## src/rtl/ic_bram_pkg.sv

```systemverilog
// Shared types and sizing helpers for the CPU-to-BRAM bridge.
// Pipe entries carry request attributes while a BRAM read is in flight.
package ic_bram_pkg;

    localparam int DEF_RSP_DEPTH = 4;
    localparam int PTR_W         = $clog2(DEF_RSP_DEPTH);
    localparam int CNT_W         = PTR_W + 1;

    typedef struct packed {
        logic vld;
        logic err;
        logic wen;
    } pipe_ent_t;

    function automatic int ptr_w(input int depth);
        return (depth > 1) ? $clog2(depth) : 1;
    endfunction

    function automatic int cnt_w(input int depth);
        return ptr_w(depth) + 1;
    endfunction

    // Low-bit mask of a power-of-two window; callers truncate to their address width.
    function automatic logic [63:0] win_mask(input logic [63:0] size_bytes);
        return size_bytes - 64'd1;
    endfunction

endpackage

```

## src/rtl/ic_rsp_fifo.sv

```systemverilog
// Synchronous response FIFO, head read straight from the storage registers.
// Push when full / pop when empty are dropped; the owner's credit counter prevents both.
module ic_rsp_fifo
    import ic_bram_pkg::*;
#(
    parameter int WIDTH = 33,
    parameter int DEPTH = 4
) (
    input  logic             g_clk,
    input  logic             g_resetn,
    input  logic             push,
    input  logic [WIDTH-1:0] push_dat,
    input  logic             pop,
    output logic             empty,
    output logic             full,
    output logic [WIDTH-1:0] head
);

    localparam int PW = ptr_w(DEPTH);

    logic [WIDTH-1:0] mem [DEPTH];
    logic [PW:0]      wr_ptr;
    logic [PW:0]      rd_ptr;
    logic             do_push;
    logic             do_pop;

    assign empty   = (wr_ptr == rd_ptr);
    assign full    = (wr_ptr[PW-1:0] == rd_ptr[PW-1:0]) && (wr_ptr[PW] != rd_ptr[PW]);
    assign head    = mem[rd_ptr[PW-1:0]];
    assign do_push = push && !full;
    assign do_pop  = pop && !empty;

    always_ff @(posedge g_clk) begin
        if (!g_resetn) begin
            wr_ptr <= '0;
            rd_ptr <= '0;
        end else begin
            if (do_push) wr_ptr <= wr_ptr + 1'b1;
            if (do_pop)  rd_ptr <= rd_ptr + 1'b1;
        end
    end

    // Storage needs no reset: nothing is visible while the pointers say empty.
    always_ff @(posedge g_clk) begin
        if (do_push) mem[wr_ptr[PW-1:0]] <= push_dat;
    end

endmodule

```

## src/rtl/ic_cpu_bram_bridge_pipe.sv

```systemverilog
// CPU request/response bridge onto one BRAM bank; response appears BRAM_LATENCY+1 cycles after grant.
// Backpressure via an outstanding-request credit (no pop bypass); the latency pipe never stalls.
module ic_cpu_bram_bridge_pipe
    import ic_bram_pkg::*;
#(
    parameter int                ADDR_W       = 32,
    parameter int                DATA_W       = 32,
    parameter int                BRAM_LATENCY = 1,
    parameter int                RSP_DEPTH    = 4,
    parameter logic [ADDR_W-1:0] BASE_ADDR    = 32'h0000_0000,
    parameter logic [ADDR_W-1:0] SIZE_BYTES   = 32'h0001_0000
) (
    input  logic                g_clk,
    input  logic                g_resetn,
    output logic                bram_cen,
    output logic [ADDR_W-1:0]   bram_addr,
    output logic [DATA_W-1:0]   bram_wdata,
    output logic [DATA_W/8-1:0] bram_wstrb,
    input  logic                bram_stall,
    input  logic [DATA_W-1:0]   bram_rdata,
    input  logic                enable,
    input  logic                mem_req,
    output logic                mem_gnt,
    input  logic                mem_wen,
    input  logic [DATA_W/8-1:0] mem_strb,
    input  logic [DATA_W-1:0]   mem_wdata,
    input  logic [ADDR_W-1:0]   mem_addr,
    output logic                mem_recv,
    input  logic                mem_ack,
    output logic                mem_error,
    output logic [DATA_W-1:0]   mem_rdata
);

    localparam int                OCNT_W   = cnt_w(RSP_DEPTH);
    localparam logic [ADDR_W-1:0] WIN_MASK = ADDR_W'(win_mask(64'(SIZE_BYTES)));

    typedef struct packed {
        logic              error;
        logic [DATA_W-1:0] rdata;
    } rsp_t;

    logic              in_win;
    logic              credit;
    logic              req_ok;
    logic              gnt;
    logic              pop;
    logic              fifo_empty;
    logic              fifo_full;
    logic [OCNT_W-1:0] outstanding;
    pipe_ent_t         pipe_q [BRAM_LATENCY];
    pipe_ent_t         tail;
    rsp_t              push_ent;
    rsp_t              head_ent;

    // Request decode
    assign in_win  = ((mem_addr & ~WIN_MASK) == BASE_ADDR);
    assign credit  = (outstanding < OCNT_W'(RSP_DEPTH)) && !fifo_full;
    assign req_ok  = g_resetn && enable && mem_req && credit;
    assign gnt     = req_ok && (!in_win || !bram_stall);
    assign mem_gnt = gnt;

    assign bram_cen   = req_ok && in_win;
    assign bram_addr  = enable ? (mem_addr & WIN_MASK) : '0;
    assign bram_wstrb = mem_wen ? mem_strb : '0;
    assign bram_wdata = mem_wdata;

    // Fixed-latency pipe tracks each grant until its BRAM data is due.
    always_ff @(posedge g_clk) begin
        if (!g_resetn) begin
            for (int i = 0; i < BRAM_LATENCY; i++) pipe_q[i] <= '0;
        end else begin
            pipe_q[0] <= '{vld: gnt, err: !in_win, wen: mem_wen};
            for (int i = 1; i < BRAM_LATENCY; i++) pipe_q[i] <= pipe_q[i-1];
        end
    end

    assign tail = pipe_q[BRAM_LATENCY-1];

    always_comb begin
        push_ent.error = tail.err;
        push_ent.rdata = (tail.err || tail.wen) ? '0 : bram_rdata;
    end

    ic_rsp_fifo #(
        .WIDTH (DATA_W + 1),
        .DEPTH (RSP_DEPTH)
    ) u_rsp_fifo (
        .g_clk    (g_clk),
        .g_resetn (g_resetn),
        .push     (tail.vld),
        .push_dat (push_ent),
        .pop      (pop),
        .empty    (fifo_empty),
        .full     (fifo_full),
        .head     (head_ent)
    );

    assign mem_recv  = !fifo_empty;
    assign pop       = mem_recv && mem_ack;
    assign mem_error = mem_recv && head_ent.error;
    assign mem_rdata = mem_recv ? head_ent.rdata : '0;

    // Counts grants not yet popped, covering both the pipe and the FIFO.
    always_ff @(posedge g_clk) begin
        if (!g_resetn) begin
            outstanding <= '0;
        end else if (gnt && !pop) begin
            outstanding <= outstanding + 1'b1;
        end else if (!gnt && pop) begin
            outstanding <= outstanding - 1'b1;
        end
    end

endmodule

```

## config.mk

```make
export PLATFORM = ihp-sg13g2
export DESIGN_NAME = ic_cpu_bram_bridge_pipe
export DESIGN_NICKNAME = d
export VERILOG_FILES = /design/src/rtl/ic_bram_pkg.sv /design/src/rtl/ic_rsp_fifo.sv /design/src/rtl/ic_cpu_bram_bridge_pipe.sv
export SDC_FILE = /design/constraint.sdc
export NUM_CORES = 1
export LEC_CHECK = 0
export BUFFER_PORTS_ARGS = -buffer_cell sg13g2_buf_4
export CORE_UTILIZATION = 35
export DETAILED_ROUTE_END_ITERATION = 16
export PLACE_DENSITY = 0.61
export REMOVE_ABC_BUFFERS = 1
export SLEW_MARGIN = 20
export SYNTH_ARGS = -nofsm -noshare
export SYNTH_HDL_FRONTEND = slang
export SYNTH_SLANG_ARGS = --single-unit
export TNS_END_PERCENT = 1
```

## constraint.sdc

```tcl
create_clock -name g_clk -period 1.15 [get_ports g_clk]
set_input_delay 0.23 -clock g_clk [delete_from_list [all_inputs] [get_ports g_clk]]
set_output_delay 0.23 -clock g_clk [all_outputs]
set_load 0.01 [all_outputs]
```

---- Word level (Yosys, flattened, before mapping) ----
Memories as Yosys holds them, arrays and structs flattened. A register that Yosys moved wholly into a read port is not among the register bits.
Index checks and enable logic that the tools add are counted.
Widths: inputs -> output; s select.
cells by class
  reduce and logical (&&, ||, !) cells .... 24
  $add $sub $neg .......................... 4
  equal/unequal tests ..................... 3
  order comparisons ....................... 1
  muxes and demuxes ....................... 14
operator list
  cell                 number
  $mux 32              2
  $logic_not 32->1     1
  $mux 16              1
  $logic_and 1x1->1    13
  $add 3x1->3 const B  3
  $mux 3               3
  $logic_not 1->1      6
  $mux 1               5
  $mux 2               2
  $mux 4               1
  $eq 3x3->1           1
  $lt 3x3->1 const B   1
  $reduce_or 3->1      1
  $sub 3x1->3 const B  1
  $eq 2x2->1           1
  $logic_or 1x1->1     2
  $reduce_bool 2->1    1
  $ne 1x1->1           1
word-level totals
  bits in registers ....................... 9
  memories kept ........................... 2
  bits in writable memories ............... 135
  logic and storage cells ................. 51
  output and inout port bits .............. 104
  input bits .............................. 107
memories
  name            depth  width  rd ports  clocked after Yosys merged registers in  wr ports  line                           source
  u_rsp_fifo.mem  4      33     1         1                                        1         ic_rsp_fifo.sv:21              logic [WIDTH-1:0] mem [DEPTH];
  pipe_q          1      3      1         0                                        1         ic_cpu_bram_bridge_pipe.sv:50  pipe_ent_t pipe_q [BRAM_LATENCY];

---- Logic depth before layout (Yosys ltp) ----
Gate-level depths: netlist (run 1).
  word-level depth ........................ 10
  gate-level depth with buffers ........... 10
  mapped depth without buffers ............ 6

---- Hierarchy ----
Synthesis (run 1) repeated with hierarchy kept, for this count alone.
unflattened totals
  cells, all modules ...................... 548
  area total of the unflattened synthesis .. 13245.1 µm²
modules (own cells, without submodules)
  module                   times used  sequential area each (µm²)  cells each  area each (µm²)
  ic_rsp_fifo              1           6858.4                      365         11360.0
  ic_cpu_bram_bridge_pipe  1           293.9                       183         1885.2

---- Worst setup path before layout (run 1) ----
No wires, ideal clock.
  kind .................................... flip-flop to output port
  start ................................... reg with a tool-made name
  end ..................................... out mem_rdata[11]
  buffers on the path ..................... 2
  arrival ................................. 1031 ps
  stages on the path, launching flop included .. 5
  required time ........................... 920 ps
  slack ................................... -111 ps
  path through ............................ dfrbpq_1 buf_2 buf_1 mux4_1 and2_1
RTL lines
  what              line                           source
  end: declaration  ic_cpu_bram_bridge_pipe.sv:31  output logic [DATA_W-1:0] mem_rdata

---- Final worst setup path (run 1) ----
  start ................................... reg u_rsp_fifo.rd_ptr[2]
  end ..................................... out mem_rdata[24]
on the way
  word-level cells in the longest chain between the ends .. 2
ends and longest elaborated chain
  what                      line                            source
  start: declaration        ic_rsp_fifo.sv:23               logic [PW:0] rd_ptr;
  start signal: assignment  ic_rsp_fifo.sv:39               if (do_pop) rd_ptr <= rd_ptr + 1'b1;
  $eq 3x3->1                ic_rsp_fifo.sv:27               assign empty = (wr_ptr == rd_ptr);
  $mux 32                   ic_cpu_bram_bridge_pipe.sv:101  assign mem_rdata = mem_recv ? head_ent.rdata : '0;
Every way passes these cells.

==> key figures, run 1 <==
Global route
  • Vias in the first global route: 6132
  • Gr usage total: 0.0694
  • Initial antenna violation count: 0
  • Metal3 Use GR: 0.126
  • Global-route Metal4 utilization: 0.000334
  • GRT busiest layer: Metal2
  • Largest net degree at the start of global routing: 17
  • Global-route wire length before repair: 41.5 mm
  • Metal2 global-route usage: 0.150
  • GRT overflow: 0

Worst setup path
  • CP Max Fanout: 8
  • Required time of the worst setup path: 0.92 ns
  • Worst Setup Start Kind: register
  • Setup crit end kind: primary output
  • Kind of critical path: reg -> out
  • Critical Path AT: 1.30 ns

Route
  • Total Routed Length: 27.1 mm
  • Mean routed wirelength per cell: 25.7 µm
  • First-pass iteration count of the detailed router: 4
  • Via density: 5.28
  • DRC viols: 0
  • Initial DRC Count: 202
  • Antenna Violating Nets Remaining: 0
  • DR vias: 5578

Timing
  • Final worst setup slack: -0.376 ns
  • Crit share post-route: 1.33
  • RSZ-0062 raised after global routing: true
  • Max-fanout violation count: 1
  • Slew headroom: 0.907
  • Fmax: 655 MHz
  • Worst Clk Skew: 0.0124 ns
  • Min cycle time layout: 1.53 ns
  • Setup TNS: -15.19 ns
  • Slew Limit Fails: 0
  • Endpoints failing setup: 118
  • Final Hold Viols: 0
  • Worst slew pin tran: 0.233 ns

Floorplan
  • Die X: 229 µm
  • Initial core utilization: 0.359
  • Placement Rows: 50
  • Die area: 0.0523 mm²
  • Die height: 229 µm
  • Num ports: 211
  • Core Area: 0.0366 mm²
  • N_taps: 0

Synthesis
  • Distinct cells, synth: 29
  • Mapped cell area: 0.0131 mm²
  • Syn Area/Cell: 18.7 µm²
  • Ys flop type: dfrbpq_1
  • Seq/Total Area, Yosys: 0.544
  • Cell count after synthesis: 704
  • Flops & latches, synth: 146
  • Yosys Warn Count: 1

Clock network
  • Clock slew at reported path FFs: 0.03 ns
  • Inserted Clock Buffers: 49
  • CTS tree: built
  • Hold_buf cts: 0
  • Htree depth: 5
  • CTS root buffer: buf_8
  • Longest Clk Path Bufs: 3
  • Latest clock arrival within the worst-skew pair: 0.37 ns
  • Sinks on the clock net: 146

Final layout
  • Register area: 0.00716 mm²
  • Fin cells: 1056
  • Multi-input gate area: 0.00509 mm²
  • Most common cell after layout, fill and taps aside: tiehi
  • Fillcell total: 2039
  • Fraction of layout instances using a drive strength above 1: 0.313
  • Ant. Diodes: 0
  • Area Growth Syn to Fin: 41.7%
  • Highest-count cells in the layout ignoring fill and taps: tiehi, dfrbpq_1, buf_4
  • Nets: 1151

Place
  • IO buf count: 130
  • Routability congestion estimate: 0.653
  • HPWL reported at the end of detailed placement: 21.1 mm
  • Post-Place Cells: 985

Status
  • Violated checks: fanout limit, setup timing
  • Status: complete, but fails checks

Power and ir drop
  • Power per standard cell area: 868 mW/mm²
  • Leak: 1.29 µW
  • Max IR drop VDD: 0.0197 V

Worst hold path
  • Hold Path Class: in -> reg

Job
  • Max-Cap Viols: 0
-- through the flow --
step | hold WS [ns] | setup slack, ns | power, µW | util | instance area [µm²]
global route | 0.0208 | -0.483 | 16800 | 0.509 | 18600
detailed placement | 0.276 | -0.109 | 10100 | 0.450 | 16400
CTS | 0.0120 | -0.402 | 16300 | 0.506 | 18500
floorplan | 0.262 | -1.51 | 9190 | - | 13200
global placement | 0.271 | -0.116 | 10000 | 0.450 | 16400
finish | 0.0319 | -0.376 | 16200 | 0.509 | 18600
-- state kept, by name, indices dropped and copies added (netlist names), named ones only --
signal / cells
outstanding: 3
u_rsp_fifo.mem: 132
pipe_q: 3
u_rsp_fifo.wr_ptr: 3
u_rsp_fifo.rd_ptr: 3
-- where the power goes --
part / total [µW] / switching [µW] / internal, µW
combinational: 2120 / 878 / 1240
sequential: 8080 / 334 / 7750
clock: 5970 / 1810 / 4160
-- metal layers --
metal	share of wire	up-vias	wire, µm
Metal5	0.013	-	344
Metal4	0.0041	24	112
Metal3	0.48	54	13100
Metal2	0.50	2486	13500
Metal1	-	3014	-
-- cells in the mapped netlist, types with 3 or more instances --
cell      number  share of area
a21oi_1        4         0.0028
a221oi_1       4         0.0044
and2_1        55          0.038
buf_1         63          0.035
buf_2         15          0.010
buf_4         14          0.015
buf_8         12          0.022
dfrbpq_1     146           0.54
inv_1          7         0.0029
mux2_1         5         0.0069
mux4_1        33          0.096
nand2_1      163          0.090
nand3_1        5         0.0035
nand4_1        6         0.0050
nor2_1        12         0.0066
nor3_1         3         0.0021
nor4_1         4         0.0033
o21ai_1      132          0.091
xnor2_1        5         0.0055
xor2_1         6         0.0066
-- worst max-delay path, cell delays in order, from the launching register on --
cell	delay [ns]
dfrbpq_1	0.18
xor2_1	0.11
buf_2	0.10
nor3_2	0.14
inv_4	0.09
buf_16	0.10
buf_16	0.07
and2_1	0.07
buf_4	0.08
-- layout make-up --
type                       instances  area share
multi-input combinational        444       0.273
clock inverter                    14     0.00409
clock buffer                      49      0.0808
tie                              162      0.0631
timing repair buffer             233       0.191
sequential                       146       0.384
inverter                           8     0.00263
-- path summary, 6_finish.rpt --
kind / from / end / slack, ns / depth (start not counted)
max: u_rsp_fifo.rd_ptr[2] / mem_rdata[24] / -0.38 / 8
min: g_resetn / pipe_q[0][0] / 0.03 / 2
max reg2reg: u_rsp_fifo.wr_ptr[1] / outstanding[1] / -0.13 / 7
min reg2reg: u_rsp_fifo.mem[3][2] / u_rsp_fifo.mem[3][2] / 0.28 / 2
-- timing repair --
action	4_1_cts	5_1_grt
setup buffers	8	0
gates resized for setup	89	25
setup endpoints to repair	140	171
pin swaps	33	2
-- cells by family (layout without fill, tap and decap cells) --
kind of cell,Yosys count,in the layout,synth area share
compound gates,142,142,0.100
xor+xnor,11,11,0.0122
buf+inv,112,304,0.0856
flops,146,146,0.544
mux,39,39,0.104
other cells,2,162,0.00110
simple gates,252,252,0.152
(Power assumes the default switching activity.)
==> run 2, diff against run 1 <==
Settings changed: CTS_BUF_LIST from default to sg13g2_buf_16, PLACE_DENSITY 0.61 to 0.56, SLEW_MARGIN 20 to default.
==> key figures, run 2 (synthesis gave the netlist of run 1 again) <==
Status
  • Status: complete, but fails checks (unchanged)
  • Violated checks: fanout limit, setup timing (unchanged)

Global route
  • GRT overflow: 0 (unchanged)
  • Global-route wire length before repair: 41.6 mm (was 41.5 mm)
  • Metal2 global-route usage: 0.167 (was 0.150)
  • Metal3 Use GR: 0.112 (was 0.126)
  • GRT busiest layer: Metal2 (unchanged)
  • Global-route Metal4 utilization: 0 (was 0.000334)
  • Largest net degree at the start of global routing: 17 (unchanged)
  • Vias in the first global route: 6105 (was 6132)
  • Initial antenna violation count: 0 (unchanged)
  • Gr usage total: 0.0695 (was 0.0694)

Worst hold path
  • Hold Path Class: in -> reg (unchanged)

Clock network
  • Clock slew at reported path FFs: 0.02 ns (was 0.03 ns)
  • CTS tree: built (unchanged)
  • Sinks on the clock net: 146 (unchanged)
  • Longest Clk Path Bufs: 3 (unchanged)
  • Hold_buf cts: 0 (unchanged)
  • Htree depth: 5 (unchanged)
  • Latest clock arrival within the worst-skew pair: 0.29 ns (was 0.37 ns)
  • Inserted Clock Buffers: 49 (unchanged)
  • CTS root buffer: buf_16 (was buf_8)

Final layout
  • Fin cells: 1069 (was 1056)
  • Fraction of layout instances using a drive strength above 1: 0.266 (was 0.313)
  • Max reg flops: 132 (unchanged)
  • Area Growth Syn to Fin: 46.9% (was 41.7%)
  • Nets: 1164 (was 1151)
  • Ant. Diodes: 0 (unchanged)
  • Final instance area: 0.0193 mm² (was 0.0186 mm²)
  • Most common cell after layout, fill and taps aside: nand2_1 (was tiehi)
  • Highest-count cells in the layout ignoring fill and taps: nand2_1, tiehi, buf_4 (was tiehi, dfrbpq_1, buf_4)

Timing
  • Worst Clk Skew: 0.0139 ns (was 0.0124 ns)
  • Crit share post-route: 1.24 (was 1.33)
  • RSZ-0062 raised after global routing: true (unchanged)
  • Fmax: 704 MHz (was 655 MHz)
  • Slew headroom: 0.875 (was 0.907)
  • Slew Limit Fails: 0 (unchanged)
  • Final worst setup slack: -0.271 ns (was -0.376 ns)
  • Final Hold Viols: 0 (unchanged)
  • WHS: 0.116 ns (was 0.0319 ns)
  • Worst slew pin tran: 0.313 ns (was 0.233 ns)
  • Max-fanout violation count: 1 (unchanged)
  • Endpoints failing setup: 154 (was 118)
  • Min cycle time layout: 1.42 ns (was 1.53 ns)

Worst setup path
  • CP max stage delay: 0.18 ns (about the same)
  • Critical Path AT: 1.19 ns (was 1.30 ns)
  • Most frequent CP cell: buf_8 (was buf_16)
  • Slowest CP cell: dfrbpq_2 (was dfrbpq_1)
  • Required time of the worst setup path: 0.92 ns (about the same)
  • Kind of critical path: reg -> out (unchanged)
  • Setup crit end kind: primary output (unchanged)
  • Worst Setup Start Kind: register (unchanged)
  • CP Max Fanout: 8 (unchanged)
  • Critical path cell sequence: xor2_1 > buf_2 > nor3_2 > inv_2 > buf_8 > buf_16 > and2_2 > buf_8 (was xor2_1 > buf_2 > nor3_2 > inv_4 > buf_16 > buf_16 > and2_1 > buf_4)

Place
  • Routability congestion estimate: 0.533 (was 0.653)
  • DP Worst Slack: -0.165 ns (was -0.109 ns)
  • HPWL reported at the end of detailed placement: 20.7 mm (was 21.1 mm)
  • Post-Place Cells: 995 (was 985)
  • IO buf count: 130 (unchanged)
  • DP Area: 0.0166 mm² (was 0.0164 mm²)

Route
  • Antenna Violating Nets Remaining: 0 (unchanged)
  • First-pass iteration count of the detailed router: 4 (unchanged)
  • Total Routed Length: 26.9 mm (was 27.1 mm)
  • DR vias: 5602 (was 5578)
  • Initial DRC Count: 191 (was 202)
  • DRC viols: 0 (unchanged)
  • Mean routed wirelength per cell: 25.2 µm (was 25.7 µm)
  • Via density: 5.24 (was 5.28)

Floorplan
  • Placement Rows: 50 (unchanged)
  • Die height: 229 µm (unchanged)
  • Initial core utilization: 0.359 (unchanged)
  • N_taps: 0 (unchanged)
  • Core Area: 0.0366 mm² (unchanged)
  • Die X: 229 µm (unchanged)
  • Num ports: 211 (unchanged)
  • Die area: 0.0523 mm² (unchanged)

Power and ir drop
  • Leak: 1.26 µW (was 1.29 µW)
  • Clk network pwr share: 0.451 (was 0.369)
  • Sw frac: 0.180 (was 0.187)
  • Reg power frac: 0.433 (was 0.500)
  • Comb pwr share: 0.116 (was 0.131)
  • Total power: 18600 µW (was 16200 µW)
  • Internal: 15200 µW (was 13100 µW)
  • Switching power: 3340 µW (was 3020 µW)
  • Max IR drop VDD: 0.0130 V (was 0.0197 V)
  • Power per standard cell area: 962 mW/mm² (was 868 mW/mm²)

Job
  • Max-Cap Viols: 0 (unchanged)
-- run 2: area by class of cell --
cell class	instances	area [µm²]
Multi-Input combinational cell	444	4880
Clock inverter	14	76.2
Timing Repair Buffer	246	3730
Inverter	8	45.4
Clock buffer	49	2220
Fill cell	1993	17300
Tie cell	162	1180
Sequential cell	146	7170
-- run 2: power groups by stage --
stage / Clock (µW) / Sequential, µW / Combinational [µW]
5_1_grt: 8720 / 8120 / 2370
3_3_place_gp: 0 / 8080 / 2010
6_report: 8370 / 8040 / 2150
3_5_place_dp: 0 / 8090 / 2040
2_1_floorplan: 0 / 8050 / 1140
4_1_cts: 8470 / 8050 / 2160
-- run 2: metal layers --
layer   vias to the layer above  wire length [µm]
Metal1                     3059                 -
Metal2                     2447             14800
Metal3                       68             11600
Metal4                       28               157
Metal5                        -               360
-- run 2: path summary, 6_finish.rpt --
kind | slack (ns) | cells past startpoint | startpoint | to
setup / recovery | -0.27 | 8 | u_rsp_fifo.rd_ptr[2] | mem_rdata[16]
hold reg to reg | 0.28 | 2 | u_rsp_fifo.mem[2][27] | u_rsp_fifo.mem[2][27]
hold / removal | 0.12 | 2 | g_resetn | pipe_q[0][0]
setup reg to reg | -0.17 | 8 | u_rsp_fifo.wr_ptr[0] | outstanding[1]
-- run 2: what timing repair did --
item,in CTS,in global routing
setup endpoints to repair,147,175
resized for setup,47,15
endpoints found under the hold margin,0,0
pin swaps,32,12
setup buffers,10,1
-- run 2: per-stage QoR --
stage                     setup TNS (ns)  utilization
after floorplan                  -218.73            -
after global placement             -9.53        0.453
after detailed placement           -8.39        0.454
after CTS                         -19.95        0.526
after global routing              -32.07        0.528
final                             -17.18        0.528
-- run 2: critical path, delay by kind of cell (launching register included) --
family	cells	cell delay, ns
buffers and inverters	5	0.42
xor gates and xnor gates	1	0.11
and+or+nand+nor	2	0.20
DFF	1	0.18
